[src/rtl/ram_arb_pkg.sv]
// Types and helpers shared by the RAM data-port arbiter and its lane-alignment logic.
// Access sizes, FSM states, the latched request record and the request legality rule.
package ram_arb_pkg;

  typedef enum logic [1:0] {
    MEM_B = 2'b00,
    MEM_H = 2'b01,
    MEM_W = 2'b10
  } mem_size_e;

  typedef enum logic [1:0] {
    IDLE,
    ACCESS,
    RMW,
    RESP
  } arb_state_e;

  typedef struct packed {
    logic        we;
    logic [1:0]  size;
    logic        is_unsigned;
    logic [31:0] addr;
    logic [31:0] wdata;
  } req_t;

  // A request is rejected for an illegal size, a misaligned half/word, or an address past the RAM.
  function automatic logic access_illegal(input logic [1:0]  size,
                                          input logic [31:0] addr,
                                          input logic [31:0] mem_bytes);
    logic bad;
    bad = (addr >= mem_bytes);
    case (size)
      MEM_B:   ;
      MEM_H:   bad = bad | addr[0];
      MEM_W:   bad = bad | (addr[1:0] != 2'b00);
      default: bad = 1'b1;
    endcase
    return bad;
  endfunction

endpackage

[src/rtl/ram_port_arbiter_if.sv]
// Bundle of both requester ports and the RAM data port around the arbiter.
// slave = the arbiter itself; master = the requesters plus the RAM behind it.
interface ram_port_arbiter_if;

  logic        m0_req;
  logic        m0_we;
  logic [1:0]  m0_size;
  logic        m0_unsigned;
  logic [31:0] m0_addr;
  logic [31:0] m0_wdata;
  logic        m0_gnt;
  logic        m0_done;
  logic [31:0] m0_rdata;
  logic        m0_err;

  logic        m1_req;
  logic        m1_we;
  logic [1:0]  m1_size;
  logic        m1_unsigned;
  logic [31:0] m1_addr;
  logic [31:0] m1_wdata;
  logic        m1_gnt;
  logic        m1_done;
  logic [31:0] m1_rdata;
  logic        m1_err;

  logic [31:0] ram_addr;
  logic [31:0] ram_wdata;
  logic [31:0] ram_rdata;
  logic        ram_wr;

  modport slave (
    input  m0_req, m0_we, m0_size, m0_unsigned, m0_addr, m0_wdata,
    output m0_gnt, m0_done, m0_rdata, m0_err,
    input  m1_req, m1_we, m1_size, m1_unsigned, m1_addr, m1_wdata,
    output m1_gnt, m1_done, m1_rdata, m1_err,
    output ram_addr, ram_wdata, ram_wr,
    input  ram_rdata
  );

  modport master (
    output m0_req, m0_we, m0_size, m0_unsigned, m0_addr, m0_wdata,
    input  m0_gnt, m0_done, m0_rdata, m0_err,
    output m1_req, m1_we, m1_size, m1_unsigned, m1_addr, m1_wdata,
    input  m1_gnt, m1_done, m1_rdata, m1_err,
    input  ram_addr, ram_wdata, ram_wr,
    output ram_rdata
  );

endinterface

[src/rtl/ram_lane_align.sv]
// Byte/half lane handling on a word-wide RAM: load extraction with sign/zero extension,
// and the merge of store data into a previously read word for read-modify-write.
module ram_lane_align
  import ram_arb_pkg::*;
(
  input  logic [31:0] rdata,
  input  logic [31:0] word,
  input  logic [31:0] wdata,
  input  logic [1:0]  off,
  input  logic [1:0]  size,
  input  logic        is_unsigned,
  output logic [31:0] load_data,
  output logic [31:0] merge_data
);

  logic [7:0]  load_byte;
  logic [15:0] load_half;

  always_comb begin
    load_byte = rdata[{off, 3'b000} +: 8];
    load_half = off[1] ? rdata[31:16] : rdata[15:0];
    load_data = rdata;
    case (size)
      MEM_B:   load_data = {{24{load_byte[7] & ~is_unsigned}}, load_byte};
      MEM_H:   load_data = {{16{load_half[15] & ~is_unsigned}}, load_half};
      default: ;
    endcase
  end

  // Sub-word stores keep every lane of the captured word except the one being written.
  always_comb begin
    merge_data = wdata;
    case (size)
      MEM_B: begin
        merge_data = word;
        merge_data[{off, 3'b000} +: 8] = wdata[7:0];
      end
      MEM_H: begin
        merge_data = word;
        merge_data[{off[1], 4'b0000} +: 16] = wdata[15:0];
      end
      default: ;
    endcase
  end

endmodule

[src/rtl/ram_port_arbiter.sv]
// Shares the single RAM data port between two requesters (m0 = CPU LSU, m1 = loader/debug),
// with sub-word loads/stores, read-modify-write for partial stores, and request rejection.
module ram_port_arbiter
  import ram_arb_pkg::*;
#(
  parameter int unsigned MEM_BYTES = 32'd4096,
  parameter bit          RR_EN     = 1'b1
) (
  input logic               clk,
  input logic               rst_n,
  ram_port_arbiter_if.slave bus
);

  arb_state_e  state_q, state_d;
  req_t        req_q, req_d;
  logic        owner_q, owner_d;      // 0 = m0 owns the transaction, 1 = m1
  logic        prio_m1_q, prio_m1_d;  // 1 = m1 wins the next tie
  logic        err_q, err_d;
  logic [31:0] rdata_q, rdata_d;

  logic        gnt_m0, gnt_m1;
  req_t        sel_req;
  logic        resp_valid;
  logic [31:0] resp_rdata;
  logic        ram_wr;
  logic [31:0] ram_addr;
  logic [31:0] ram_wdata;
  logic [31:0] word_addr;
  logic [31:0] load_data;
  logic [31:0] merge_data;

  // Grants are offered only from IDLE and never during reset, so a gnt is always captured.
  always_comb begin
    gnt_m0 = 1'b0;
    gnt_m1 = 1'b0;
    if (state_q == IDLE && rst_n) begin
      if (bus.m0_req && bus.m1_req) begin
        if (RR_EN && prio_m1_q) gnt_m1 = 1'b1;
        else                    gnt_m0 = 1'b1;
      end else begin
        gnt_m0 = bus.m0_req;
        gnt_m1 = bus.m1_req;
      end
    end
  end

  always_comb begin
    if (gnt_m1) begin
      sel_req = '{we: bus.m1_we, size: bus.m1_size, is_unsigned: bus.m1_unsigned,
                  addr: bus.m1_addr, wdata: bus.m1_wdata};
    end else begin
      sel_req = '{we: bus.m0_we, size: bus.m0_size, is_unsigned: bus.m0_unsigned,
                  addr: bus.m0_addr, wdata: bus.m0_wdata};
    end
  end

  assign word_addr = {req_q.addr[31:2], 2'b00};

  ram_lane_align u_align (
    .rdata       (bus.ram_rdata),
    .word        (rdata_q),
    .wdata       (req_q.wdata),
    .off         (req_q.addr[1:0]),
    .size        (req_q.size),
    .is_unsigned (req_q.is_unsigned),
    .load_data   (load_data),
    .merge_data  (merge_data)
  );

  always_comb begin
    // NOTE: every signal gets a default here, so no branch can leave one unassigned and infer a latch.
    state_d    = state_q;
    req_d      = req_q;
    owner_d    = owner_q;
    prio_m1_d  = prio_m1_q;
    err_d      = err_q;
    rdata_d    = rdata_q;
    ram_addr   = '0;
    ram_wdata  = '0;
    ram_wr     = 1'b0;
    resp_valid = 1'b0;
    resp_rdata = '0;
    case (state_q)
      IDLE: begin
        if (gnt_m0 || gnt_m1) begin
          req_d     = sel_req;
          owner_d   = gnt_m1;
          prio_m1_d = gnt_m0;
          rdata_d   = '0;
          err_d     = access_illegal(sel_req.size, sel_req.addr, MEM_BYTES);
          state_d   = err_d ? RESP : ACCESS;
        end
      end
      ACCESS: begin
        ram_addr = word_addr;
        if (!req_q.we) begin
          rdata_d = load_data;
          state_d = RESP;
        end else if (req_q.size == MEM_W) begin
          ram_wr    = 1'b1;
          ram_wdata = req_q.wdata;
          state_d   = RESP;
        end else begin
          // Partial store: hold the current word so RMW can rewrite only the target lane.
          rdata_d = bus.ram_rdata;
          state_d = RMW;
        end
      end
      RMW: begin
        ram_addr  = word_addr;
        ram_wr    = 1'b1;
        ram_wdata = merge_data;
        state_d   = RESP;
      end
      RESP: begin
        resp_valid = 1'b1;
        if (!req_q.we && !err_q) resp_rdata = rdata_q;
        state_d = IDLE;
      end
      default: state_d = IDLE;
    endcase
  end

  // NOTE: non-blocking assignments make every flop sample the pre-edge values of the others.
  always_ff @(posedge clk or negedge rst_n) begin
    if (!rst_n) begin
      state_q   <= IDLE;
      req_q     <= '0;
      owner_q   <= 1'b0;
      prio_m1_q <= 1'b0;
      err_q     <= 1'b0;
      rdata_q   <= '0;
    end else begin
      state_q   <= state_d;
      req_q     <= req_d;
      owner_q   <= owner_d;
      prio_m1_q <= prio_m1_d;
      err_q     <= err_d;
      rdata_q   <= rdata_d;
    end
  end

  assign bus.m0_gnt   = gnt_m0;
  assign bus.m1_gnt   = gnt_m1;
  assign bus.m0_done  = resp_valid & ~owner_q;
  assign bus.m1_done  = resp_valid & owner_q;
  assign bus.m0_err   = resp_valid & ~owner_q & err_q;
  assign bus.m1_err   = resp_valid & owner_q & err_q;
  assign bus.m0_rdata = owner_q ? '0 : resp_rdata;
  assign bus.m1_rdata = owner_q ? resp_rdata : '0;

  assign bus.ram_addr  = ram_addr;
  assign bus.ram_wdata = ram_wdata;
  assign bus.ram_wr    = ram_wr;

endmodule

[src/flat_wrapper.sv]
// flat-port wrapper written by rule: the top's interface ports become plain ports
module ram_port_arbiter_flat import ram_arb_pkg::*;
#(
  parameter int unsigned MEM_BYTES = 32'd4096,
  parameter bit          RR_EN     = 1'b1
)
  (clk, rst_n, bus_m0_req, bus_m0_we, bus_m0_size, bus_m0_unsigned, bus_m0_addr, bus_m0_wdata, bus_m0_gnt, bus_m0_done, bus_m0_rdata, bus_m0_err, bus_m1_req, bus_m1_we, bus_m1_size, bus_m1_unsigned, bus_m1_addr, bus_m1_wdata, bus_m1_gnt, bus_m1_done, bus_m1_rdata, bus_m1_err, bus_ram_addr, bus_ram_wdata, bus_ram_wr, bus_ram_rdata);
  ram_port_arbiter_if bus_i ();
  input logic clk;
  input logic rst_n;
  input wire logic [$bits(bus_i.m0_req)-1:0] bus_m0_req;
  input wire logic [$bits(bus_i.m0_we)-1:0] bus_m0_we;
  input wire logic [$bits(bus_i.m0_size)-1:0] bus_m0_size;
  input wire logic [$bits(bus_i.m0_unsigned)-1:0] bus_m0_unsigned;
  input wire logic [$bits(bus_i.m0_addr)-1:0] bus_m0_addr;
  input wire logic [$bits(bus_i.m0_wdata)-1:0] bus_m0_wdata;
  output wire logic [$bits(bus_i.m0_gnt)-1:0] bus_m0_gnt;
  output wire logic [$bits(bus_i.m0_done)-1:0] bus_m0_done;
  output wire logic [$bits(bus_i.m0_rdata)-1:0] bus_m0_rdata;
  output wire logic [$bits(bus_i.m0_err)-1:0] bus_m0_err;
  input wire logic [$bits(bus_i.m1_req)-1:0] bus_m1_req;
  input wire logic [$bits(bus_i.m1_we)-1:0] bus_m1_we;
  input wire logic [$bits(bus_i.m1_size)-1:0] bus_m1_size;
  input wire logic [$bits(bus_i.m1_unsigned)-1:0] bus_m1_unsigned;
  input wire logic [$bits(bus_i.m1_addr)-1:0] bus_m1_addr;
  input wire logic [$bits(bus_i.m1_wdata)-1:0] bus_m1_wdata;
  output wire logic [$bits(bus_i.m1_gnt)-1:0] bus_m1_gnt;
  output wire logic [$bits(bus_i.m1_done)-1:0] bus_m1_done;
  output wire logic [$bits(bus_i.m1_rdata)-1:0] bus_m1_rdata;
  output wire logic [$bits(bus_i.m1_err)-1:0] bus_m1_err;
  output wire logic [$bits(bus_i.ram_addr)-1:0] bus_ram_addr;
  output wire logic [$bits(bus_i.ram_wdata)-1:0] bus_ram_wdata;
  output wire logic [$bits(bus_i.ram_wr)-1:0] bus_ram_wr;
  input wire logic [$bits(bus_i.ram_rdata)-1:0] bus_ram_rdata;
  assign bus_i.m0_req = bus_m0_req;
  assign bus_i.m0_we = bus_m0_we;
  assign bus_i.m0_size = bus_m0_size;
  assign bus_i.m0_unsigned = bus_m0_unsigned;
  assign bus_i.m0_addr = bus_m0_addr;
  assign bus_i.m0_wdata = bus_m0_wdata;
  assign bus_m0_gnt = bus_i.m0_gnt;
  assign bus_m0_done = bus_i.m0_done;
  assign bus_m0_rdata = bus_i.m0_rdata;
  assign bus_m0_err = bus_i.m0_err;
  assign bus_i.m1_req = bus_m1_req;
  assign bus_i.m1_we = bus_m1_we;
  assign bus_i.m1_size = bus_m1_size;
  assign bus_i.m1_unsigned = bus_m1_unsigned;
  assign bus_i.m1_addr = bus_m1_addr;
  assign bus_i.m1_wdata = bus_m1_wdata;
  assign bus_m1_gnt = bus_i.m1_gnt;
  assign bus_m1_done = bus_i.m1_done;
  assign bus_m1_rdata = bus_i.m1_rdata;
  assign bus_m1_err = bus_i.m1_err;
  assign bus_ram_addr = bus_i.ram_addr;
  assign bus_ram_wdata = bus_i.ram_wdata;
  assign bus_ram_wr = bus_i.ram_wr;
  assign bus_i.ram_rdata = bus_ram_rdata;
  ram_port_arbiter #(.MEM_BYTES(MEM_BYTES), .RR_EN(RR_EN)) u_core (.clk(clk), .rst_n(rst_n), .bus(bus_i));
endmodule
[config.mk]
export PLATFORM = ihp-sg13g2
export DESIGN_NAME = ram_port_arbiter_flat
export DESIGN_NICKNAME = d
export VERILOG_FILES = /design/src/rtl/ram_arb_pkg.sv /design/src/rtl/ram_port_arbiter_if.sv /design/src/rtl/ram_lane_align.sv /design/src/rtl/ram_port_arbiter.sv /design/src/flat_wrapper.sv
export SDC_FILE = /design/constraint.sdc
export NUM_CORES = 1
export LEC_CHECK = 0
export ABC_AREA = 0
export BUFFER_PORTS_ARGS = -buffer_cell sg13g2_buf_2
export CAP_MARGIN = 40
export CORE_MARGIN = 20
export CORE_UTILIZATION = 55
export CTS_BUF_LIST = sg13g2_buf_8
export CTS_CLUSTER_DIAMETER = 100
export DETAILED_ROUTE_END_ITERATION = 6
export PLACE_DENSITY = 0.95
export RECOVER_POWER = 100
export SETUP_SLACK_MARGIN = 0.05
export SKIP_LAST_GASP = 1
export SYNTH_ARGS = -nofsm -noshare
export SYNTH_HDL_FRONTEND = slang
export SYNTH_SLANG_ARGS = --single-unit
[constraint.sdc]
create_clock -name clk -period 2.6 [get_ports clk]
set_clock_uncertainty 0.2 [all_clocks]
set_input_delay 0.39 -clock clk [delete_from_list [all_inputs] [get_ports clk]]
set_output_delay 0.39 -clock clk [all_outputs]
set_load 0.02 [all_outputs]
# == After elaboration in Yosys (flattened, before gate mapping) ==
# Cells that the tools add are included.
# word_totals
register_bits,105
latch_bits,0
mem_bits_rw,0
mem_bits_ro,0
in_bits,172
out_inout_bits,135
mem_count,0
# op_classes
addsub,2
multipliers,0
div,0
order_cmp,1
eq_ne,9
shifts,5
n_mux,36
bitwise_logic,10
n_reduce_logical,14
# op_table
operator,n
two-way mux 32 bit,10
one-hot mux 32 bit (2 select lines),4
two-way mux 68 bit,1
bitwise mux 32 bit,2
greater-or-equal comparator 32 x 13 -> 1 bit (second input constant),1
variable shift 16 x 7 -> 32 bit (first input constant),1
variable shift 8 x 7 -> 32 bit (first input constant),1
indexed part select 16 x 7 -> 32 bit,1
indexed part select 32 x 6 -> 8 bit,1
indexed part select 8 x 7 -> 32 bit,1
two-way mux 16 bit,1
negation 5 -> 7 bit,2
two-way mux 1 bit,12
equality test 2 bit (second input constant),4
one-hot mux 2 bit (4 select lines),1
bitwise AND 1 bit,6
equality test 2 x 1 -> 1 bit (second input constant),3
logical NOT 2 bit,3
two-way mux 2 bit,3
nonzero test 2 bit,2
logical AND 1 bit,3
!= test 3 bit (second input constant),1
one-hot mux 1 bit (3 select lines),1
AND reduction 3 bit,1
8 further kinds,11

# == Depth between registers and ports, before layout ==
# Gate-level depths: netlist of the first run.
# logic_depth
word_depth,12
ltp_mapped,9
mapped_depth_nobuf,6

# == By module ==
# From an unflattened synthesis of the first run, not the netlist that was laid out.
# unflattened
hier_cells,1014
hier_area_um2,13910.3
# modules_own_cells
module,n_inst,cells_per_inst,area_each_um2,seq_area_each_um2
ram_port_arbiter,1,762,11306.1,5143.8
ram_lane_align,1,252,2604.2,0.0

# == Worst setup path before layout of the first run ==
# No wires, ideal clock.
# synth_timing
path_type,reg2out
startpoint,register u_core.req_q[65] (netlist name)
endpoint,output bus_ram_wdata[22]
arrival_ps,1145
path_slack_ps,865
path_stages_with_launch,9
path_buffers,3
path_cell_list,dfrbpq_1 buf_8 nand3b_1 o21ai_1 and2_1 buf_8 buf_16 a22oi_1 inv_1
# synth_between
elab_chain_cells,4
# synth_lines
item,line,rtl
"start, declared",ram_port_arbiter.sv:15,"req_t req_q, req_d;"
"start signal, assigned",ram_port_arbiter.sv:135,req_q <= req_d;
equality test 2 bit,ram_port_arbiter.sv:99,end else if (req_q.size == MEM_W) begin
two-way mux 32 bit,ram_port_arbiter.sv:99,
two-way mux 32 bit,ram_port_arbiter.sv:96,if (!req_q.we) begin
one-hot mux 32 bit (2 select lines) *,ram_port_arbiter.sv:83,case (state_q)
"end, declared",flat_wrapper.sv:32,output wire logic [$bits(bus_i.ram_wdata)-1:0] bus_ram_wdata;
# Mark *: on every way between the ends. The rest lies on a longest branch, timed or not.

# == Worst setup path in the final report of the first run ==
# layout_timing
startpoint,register u_core.req_q[66] (netlist name)
endpoint,output bus_ram_wdata[26]
# Same word-level chain as after synthesis.

==> results of run 1 <==
[cell usage in the layout, fill, tap and decap left out, drive strengths merged, types with 3 or more instances in the layout]
| master | instances |
|---|---|
| a21o | 11 |
| a21oi | 26 |
| a221oi | 8 |
| a22oi | 51 |
| and2 | 114 |
| buf | 400 |
| dfrbpq | 105 |
| inv | 39 |
| mux2 | 113 |
| nand2 | 51 |
| nand2b | 18 |
| nand3 | 3 |
| nor2 | 55 |
| nor2b | 10 |
| nor3 | 21 |
| nor4 | 6 |
| o21ai | 50 |
| or4 | 4 |
[per-layer routing]
layer | vias to the layer above | track usage | part of all wire
Metal1 | 3354 | - | -
Metal2 | 3109 | 0.307 | 0.47
Metal3 | 278 | 0.214 | 0.48
Metal4 | 2 | 0.00224 | 0.050
Metal5 | - | 0 | 0.000028
[sequential cells by signal, indices dropped and copies added (netlist names)]
name and cells:
u_core.req_q 68, u_core.rdata_q 32, u_core.state_q 2, u_core.err_q 1
u_core.owner_q 1, u_core.prio_m1_q 1
[path summary, 6_finish.rpt]
check	from	endpoint
worst max register to register	u_core.state_q[0]$_DFFE_PN0P_	u_core.req_q[5]$_DFFE_PN0P_
worst min-delay path	u_core.rdata_q[3]$_DFFE_PN0P_	u_core.rdata_q[3]$_DFFE_PN0P_
max in group asynchronous	rst_n	u_core.rdata_q[29]$_DFFE_PN0P_
worst max-delay path	u_core.req_q[66]$_DFFE_PN0P_	bus_ram_wdata[26]
worst min register to register	u_core.rdata_q[3]$_DFFE_PN0P_	u_core.rdata_q[3]$_DFFE_PN0P_
min in group asynchronous	rst_n	u_core.req_q[32]$_DFFE_PN0P_
[cells by family (layout without fill, tap and decap cells)]
family | Yosys count | in the layout
other | 1 | 2
DFF | 105 | 105
buffers and inverters | 99 | 439
AOI/OAI and AO/OA | 146 | 146
muxes | 114 | 114
and+or+nand+nor | 290 | 290
[stage by stage]
stage | cells | utilization | worst slack (ps) | power [mW]
after floorplan | 756 | - | 865 | 5.85
after global placement | 1072 | 0.693 | 668 | 6.77
after detailed placement | 1072 | 0.693 | 597 | 6.87
after CTS | 1096 | 0.714 | 342 | 7.76
after global routing | 1096 | 0.702 | 188 | 8.05
final | 1096 | 0.702 | 320 | 7.66
[power groups by stage]
stage	clock network [mW]	logic, mW	registers, mW
floorplan	0	2.37	3.49
global placement	0	3.02	3.75
detailed placement	0	3.11	3.76
CTS	0.890	3.13	3.74
global route	0.940	3.30	3.81
finish	0.878	3.04	3.74
[worst max-delay path: stages (launching register included)]
cell and delay, ps:
dfrbpq_1 250, nand3b_1 180, o21ai_1 230, and2_1 190, buf_1 140, buf_1 180
a21o_1 160, buf_1 130
[layout make-up]
class,instances,area (µm²),share of cell area
multi-input cells,550,6090,0.407
flip-flops and latches,105,5140,0.344
repair buffers,383,3090,0.207
clock buffers,17,401,0.0268
inverters,32,174,0.0117
clock inverters,7,38.1,0.00255
tie cells,2,14.5,0.000971
==> flow_metrics.env, run 1 <==
export IMPL_status="finished with violations"
export IMPL_violations="max-fanout violations"
export IMPL_drv_slew=0
export IMPL_fp_row_count=38
export IMPL_end_kind="output port"
export IMPL_vias_per_cell=6.15
export IMPL_pwr_density_cell_mw_per_mm2=513
export IMPL_hold_violations=0
export IMPL_leakagePower_nw=495
export IMPL_io_pins=307
export IMPL_grt_pass1_wl_mm=51.0
export IMPL_metal4WireLength_mm=1.77
export IMPL_ff2ff_path_depth=8
export IMPL_final_period_utilization=0.877
export IMPL_area_growth_pct=23.1
export IMPL_worstPathArrival_ps=1690
export IMPL_insertion_delay_ps=230
export IMPL_yosysMostFrequentCell="and2_1"
export IMPL_wl_metal2_mm=16.8
export IMPL_rrSetupSlack_ps=670
export IMPL_synth_simple_area_share=0.206
export IMPL_synth_top_cell_by_area="dfrbpq_1"
export IMPL_dieArea_mm2=0.0356
export IMPL_sw_frac_of_total=0.335
export IMPL_switchingPower_mw=2.57
export IMPL_syn_inst=755
export IMPL_clk_root_buffer_cell="buf_8"
export IMPL_start_util=0.570
export IMPL_post_dp_cell_area_mm2=0.0148
export IMPL_drt_iter0_markers=453
export IMPL_whs_path_depth=2
export IMPL_synth_xor_area_frac=0
export IMPL_io_buffers=304
export IMPL_grtUsageTotal=0.128
export IMPL_firstDrtPassIters=4
export IMPL_p_comb_frac=0.397
export IMPL_wl_per_cell_um=32.3
export IMPL_pwr_share_clk=0.114
export IMPL_drv_fanout=1
export IMPL_ys_ff_latch=105
export IMPL_ir_drop_mv=15.2
export IMPL_ys_top_cells_by_area="dfrbpq_1, mux2_1, and2_1"
export IMPL_final_layout_size_suffix_gt1_frac=0.173
export IMPL_ys_seq_area_frac=0.424
export IMPL_required_ps=2010
export IMPL_cts_buffer_depth=2
export IMPL_synth_comb_area_leader="simple AND/OR/NAND/NOR gates"
export IMPL_routed_wl_mm=35.4
export IMPL_worst_hold_slack_ps=110
export IMPL_synth_ff_type="dfrbpq_1"
export IMPL_cts_sinks=105
export IMPL_fillers=1057
export IMPL_dr_wl_metal3_mm=16.9
export IMPL_nNetsFinal=1263
export IMPL_grt_pass1_vias=6594
export IMPL_syn_cell_area_mm2=0.0121
export IMPL_dp_hpwl_mm=29.9
export IMPL_overflow=0
export IMPL_fp_dieW_um=189
export IMPL_start_kind="flip-flop"
export IMPL_ant_nets=0
export IMPL_vias=6743
export IMPL_antenna_found_initial=0
export IMPL_hold_path_class="flip-flop to flip-flop"
export IMPL_synthDistinctLibCells=32
export IMPL_period_needed_ps=2280
export IMPL_cp_max_fo=8
export IMPL_drc_errors=0
export IMPL_intPower_mw=5.10
export IMPL_synth_area_per_cell_um2=16.1
export IMPL_ctsResizeCount=0
export IMPL_holdBufCountCts=0
export IMPL_path_class="flip-flop to output port"
export IMPL_gp_congestion=0.632
export IMPL_synth_top_cell_area_share=0.424
export IMPL_yosys_mux_area_fraction=0.172
export IMPL_diodes=0
export IMPL_cts_tree="done"
export IMPL_pwr_share_seq=0.488
export IMPL_htreeDepth=4
export IMPL_fp_dieH_um=189
export IMPL_cts_clk_slew_worst_paths_ps=30
export IMPL_final_area_mm2=0.0149
export IMPL_cts_buffers=17
export IMPL_fin_setup_tns_ps=0
export IMPL_coreArea_mm2=0.0213
export IMPL_worst_slew_margin_rel=0.788
export IMPL_cts_setup_buffers=0
export IMPL_rsz0062_at_grt="no"
export IMPL_synth_compound_area_frac=0.123
export IMPL_synthTopCellsByCount="and2_1, mux2_1, dfrbpq_1, nor2_1"
export IMPL_worstMarginPinSlew_ps=531
export IMPL_tapCellCount=0
export IMPL_fmax_mhz=439
export IMPL_maxCapViolCount=0
export IMPL_synth_warnings=1
export IMPL_setup_viol=0
export IMPL_grt_max_degree=17
Power figures use the tool's default switching activity.
==> inputs of run 2 (changes only) <==
--- a/config.mk
+++ b/config.mk
@@ -8,8 +8,10 @@
 export ABC_AREA = 0
 export BUFFER_PORTS_ARGS = -buffer_cell sg13g2_buf_2
 export CAP_MARGIN = 40
+export CELL_PAD_IN_SITES_DETAIL_PLACEMENT = 1
+export CELL_PAD_IN_SITES_GLOBAL_PLACEMENT = 1
 export CORE_MARGIN = 20
-export CORE_UTILIZATION = 55
+export CORE_UTILIZATION = 43
 export CTS_BUF_LIST = sg13g2_buf_8
 export CTS_CLUSTER_DIAMETER = 100
 export DETAILED_ROUTE_END_ITERATION = 6
@@ -19,4 +21,5 @@
 export SKIP_LAST_GASP = 1
 export SYNTH_ARGS = -nofsm -noshare
 export SYNTH_HDL_FRONTEND = slang
+export SYNTH_HIERARCHICAL = 1
 export SYNTH_SLANG_ARGS = --single-unit
==> run 2 against run 1 <==
  * Synthesized cell count rose by 34%
  * Fmax shrank 6.5%
  * Combinational power grew 25%
  * Largest power group is now combinational logic
  * The run still ends with max-fanout violations unresolved
  * Wire length grew 38%
  * Synthesized area rose by 15%
  * Die area up 36%
  * Critical endpoint is now bus_ram_wdata[22]
  * Non-clock buffer count increased by 47
  * Largest cell class unchanged
==> flow_metrics.env, run 2 <==
export IMPL_gp_congestion=0.629
export IMPL_final_layout_size_suffix_gt1_frac=0.152
export IMPL_vias=8939
export IMPL_fp_row_count=46
export IMPL_cts_sinks=105
export IMPL_worst_hold_slack_ps=108
export IMPL_start_kind="flip-flop"
export IMPL_firstDrtPassIters=5
export IMPL_ctsResizeCount=0
export IMPL_period_needed_ps=2440
export IMPL_ant_nets=0
export IMPL_drv_slew=0
export IMPL_cts_setup_buffers=0
export IMPL_finalPower_mw=8.42
export IMPL_grtUsageTotal=0.132
export IMPL_io_buffers=304
export IMPL_end_kind="output port"
export IMPL_start_util=0.446
export IMPL_htreeDepth=4
export IMPL_area_growth_pct=21.9
export IMPL_drt_iter0_markers=717
export IMPL_hold_path_class="primary input to flip-flop"
export IMPL_dp_hpwl_mm=40.2
export IMPL_cts_buffers=17
export IMPL_metal4WireLength_mm=2.84
export IMPL_hold_violations=0
export IMPL_nNetsFinal=1548
export IMPL_largest_reg_flops=68
export IMPL_crit_family="simple AND/OR/NAND/NOR gates"
export IMPL_cp_max_fo=8
export IMPL_holdBufCountCts=0
export IMPL_cp_slowest_stage_delay_ps=330
export IMPL_clk_root_buffer_cell="buf_8"
export IMPL_synthTopCellsByCount="and2_1, nand2_1, dfrbpq_1, a21oi_1, mux2_1"
export IMPL_maxCapViolCount=0
export IMPL_synth_top_cell_area_share=0.370
export IMPL_synth_warnings=5
export IMPL_grt_pass1_wl_mm=71.2
export IMPL_fp_dieH_um=220
export IMPL_rsz0062_at_grt="no"
export IMPL_drv_fanout=1
export IMPL_status="finished with violations"
export IMPL_routed_wl_mm=49.0
export IMPL_syn_cell_area_mm2=0.0139
export IMPL_dieArea_mm2=0.0483
export IMPL_cts_clk_slew_worst_paths_ps=40
export IMPL_yosysMostFrequentCell="and2_1"
export IMPL_layout_common_cells="buf_1, buf_2, and2_1, nand2_1, dfrbpq_1"
export IMPL_final_util=0.543
export IMPL_fmax_mhz=410
export IMPL_worst_slew_margin_rel=0.800
export IMPL_wl_per_cell_um=35.5
export IMPL_largest_registers="u_core/req_q x68, u_core/rdata_q x32, u_core/state_q x2"
export IMPL_overflow=0
export IMPL_grt_max_degree=17
export IMPL_insertion_delay_ps=240
export IMPL_io_pins=307
export IMPL_synth_area_per_cell_um2=13.7
export IMPL_ys_ff_latch=105
export IMPL_synth_top_cell_by_area="dfrbpq_1"
export IMPL_tapCellCount=0
export IMPL_ys_seq_area_frac=0.370
export IMPL_worstPathArrival_ps=1850
export IMPL_fin_setup_tns_ps=0
export IMPL_layout_commonest_cell="buf_1"
export IMPL_violations="max-fanout violations"
export IMPL_grt_pass1_vias=8846
export IMPL_syn_inst=1014
export IMPL_top_register="u_core/req_q"
export IMPL_fp_dieW_um=220
export IMPL_cts_tree="done"
export IMPL_vias_per_cell=6.47
export IMPL_ir_drop_mv=7.82
export IMPL_wl_metal2_mm=25.4
export IMPL_ys_top_cells_by_area="dfrbpq_1, mux2_1, and2_1"
export IMPL_path_cells="buf_1, nand2b_2, nand2_1, mux2_1, mux2_1, a22oi_1, inv_1, buf_1"
export IMPL_antenna_found_initial=0
export IMPL_cts_buffer_depth=2
export IMPL_worstMarginPinSlew_ps=502
export IMPL_drc_errors=0
export IMPL_synthDistinctLibCells=34
export IMPL_required_ps=2010
export IMPL_pwr_density_cell_mw_per_mm2=496
export IMPL_final_period_utilization=0.938
export IMPL_leakagePower_nw=818
export IMPL_setup_viol=0
export IMPL_crit_slowest_cell="nand2_1"
export IMPL_dr_wl_metal3_mm=20.7
export IMPL_coreArea_mm2=0.0312
export IMPL_synth_ff_type="dfrbpq_1"
export IMPL_path_class="flip-flop to output port"
export IMPL_cp_buffers_inverters=3
export IMPL_diodes=0
run 2: cell types whose count changed after synthesis, sizes merged, moves of 21 or more:
cell	delta
a21oi	+76
nand2	+89
mux2	-30
buf	+21
and2	+29
inv	+36
run 2: cell type report:
type                    count  area, µm²
multi-input cells         752       7540
tie cells                   2       14.5
repair buffers            430       3450
clock inverters             7       38.1
inverters                  68        372
flip-flops and latches    105       5140
fillers                  2380      14300
clock buffers              17        401
run 2: path summary, 6_finish.rpt:
kind	startpoint	end	slack (ps)	cells after the start
hold reg to reg	u_core/req_q[41]$_DFFE_PN0P_	u_core/req_q[41]$_DFFE_PN0P_	120	2
max in group asynchronous	rst_n	u_core/rdata_q[4]$_DFFE_PN0P_	820	5
min in group asynchronous	rst_n	u_core/prio_m1_q$_DFFE_PN0P_	290	1
setup / recovery	u_core/req_q[65]$_DFFE_PN0P_	bus_ram_wdata[22]	160	8
setup reg to reg	u_core/state_q[0]$_DFFE_PN0P_	u_core/req_q[24]$_DFFE_PN0P_	350	10
hold / removal	bus_m1_addr[10]	u_core/req_q[42]$_DFFE_PN0P_	110	3
run 2: power by group:
part           total, mW  switching [mW]  internal (mW)
Clock              0.905           0.418          0.486
Combinational       3.81            2.21           1.59
Sequential          3.70           0.531           3.17
run 2: cells by family (layout without fill, tap and decap cells):
kind of cell	after synthesis	in the layout	share of synthesized area
other	1	2	0.000522
AO/OA/AOI/OAI	244	244	0.177
multiplexers	83	83	0.108
flip-flops	105	105	0.370
AND/OR/NAND/NOR	425	425	0.260
buffers and inverters	156	522	0.0847
run 2: metrics by stage:
stage,std cells,cell area [µm²],setup WS [ps]
final,1381,17000,161
after global routing,1381,17000,43.7
after CTS,1381,17200,238
after detailed placement,1357,16800,541
after global placement,1357,16800,617
after floorplan,1015,13900,983
run 2: worst reg2reg max path, stage delays in order (launching register included):
cell      delay [ps]
dfrbpq_1         230
nor2_1           200
nand4_1          260
buf_1            210
inv_1            150
buf_1            210
buf_1            220
buf_1            160
buf_1            150
nand2_1           80
o21ai_1           50
run 2: routing by layer:
layer | track usage | part of all wire | up-vias
Metal5 | 0 | 0.00061 | -
Metal3 | 0.194 | 0.42 | 406
Metal4 | 0.00496 | 0.058 | 8
Metal2 | 0.348 | 0.52 | 4291
Metal1 | - | - | 4234
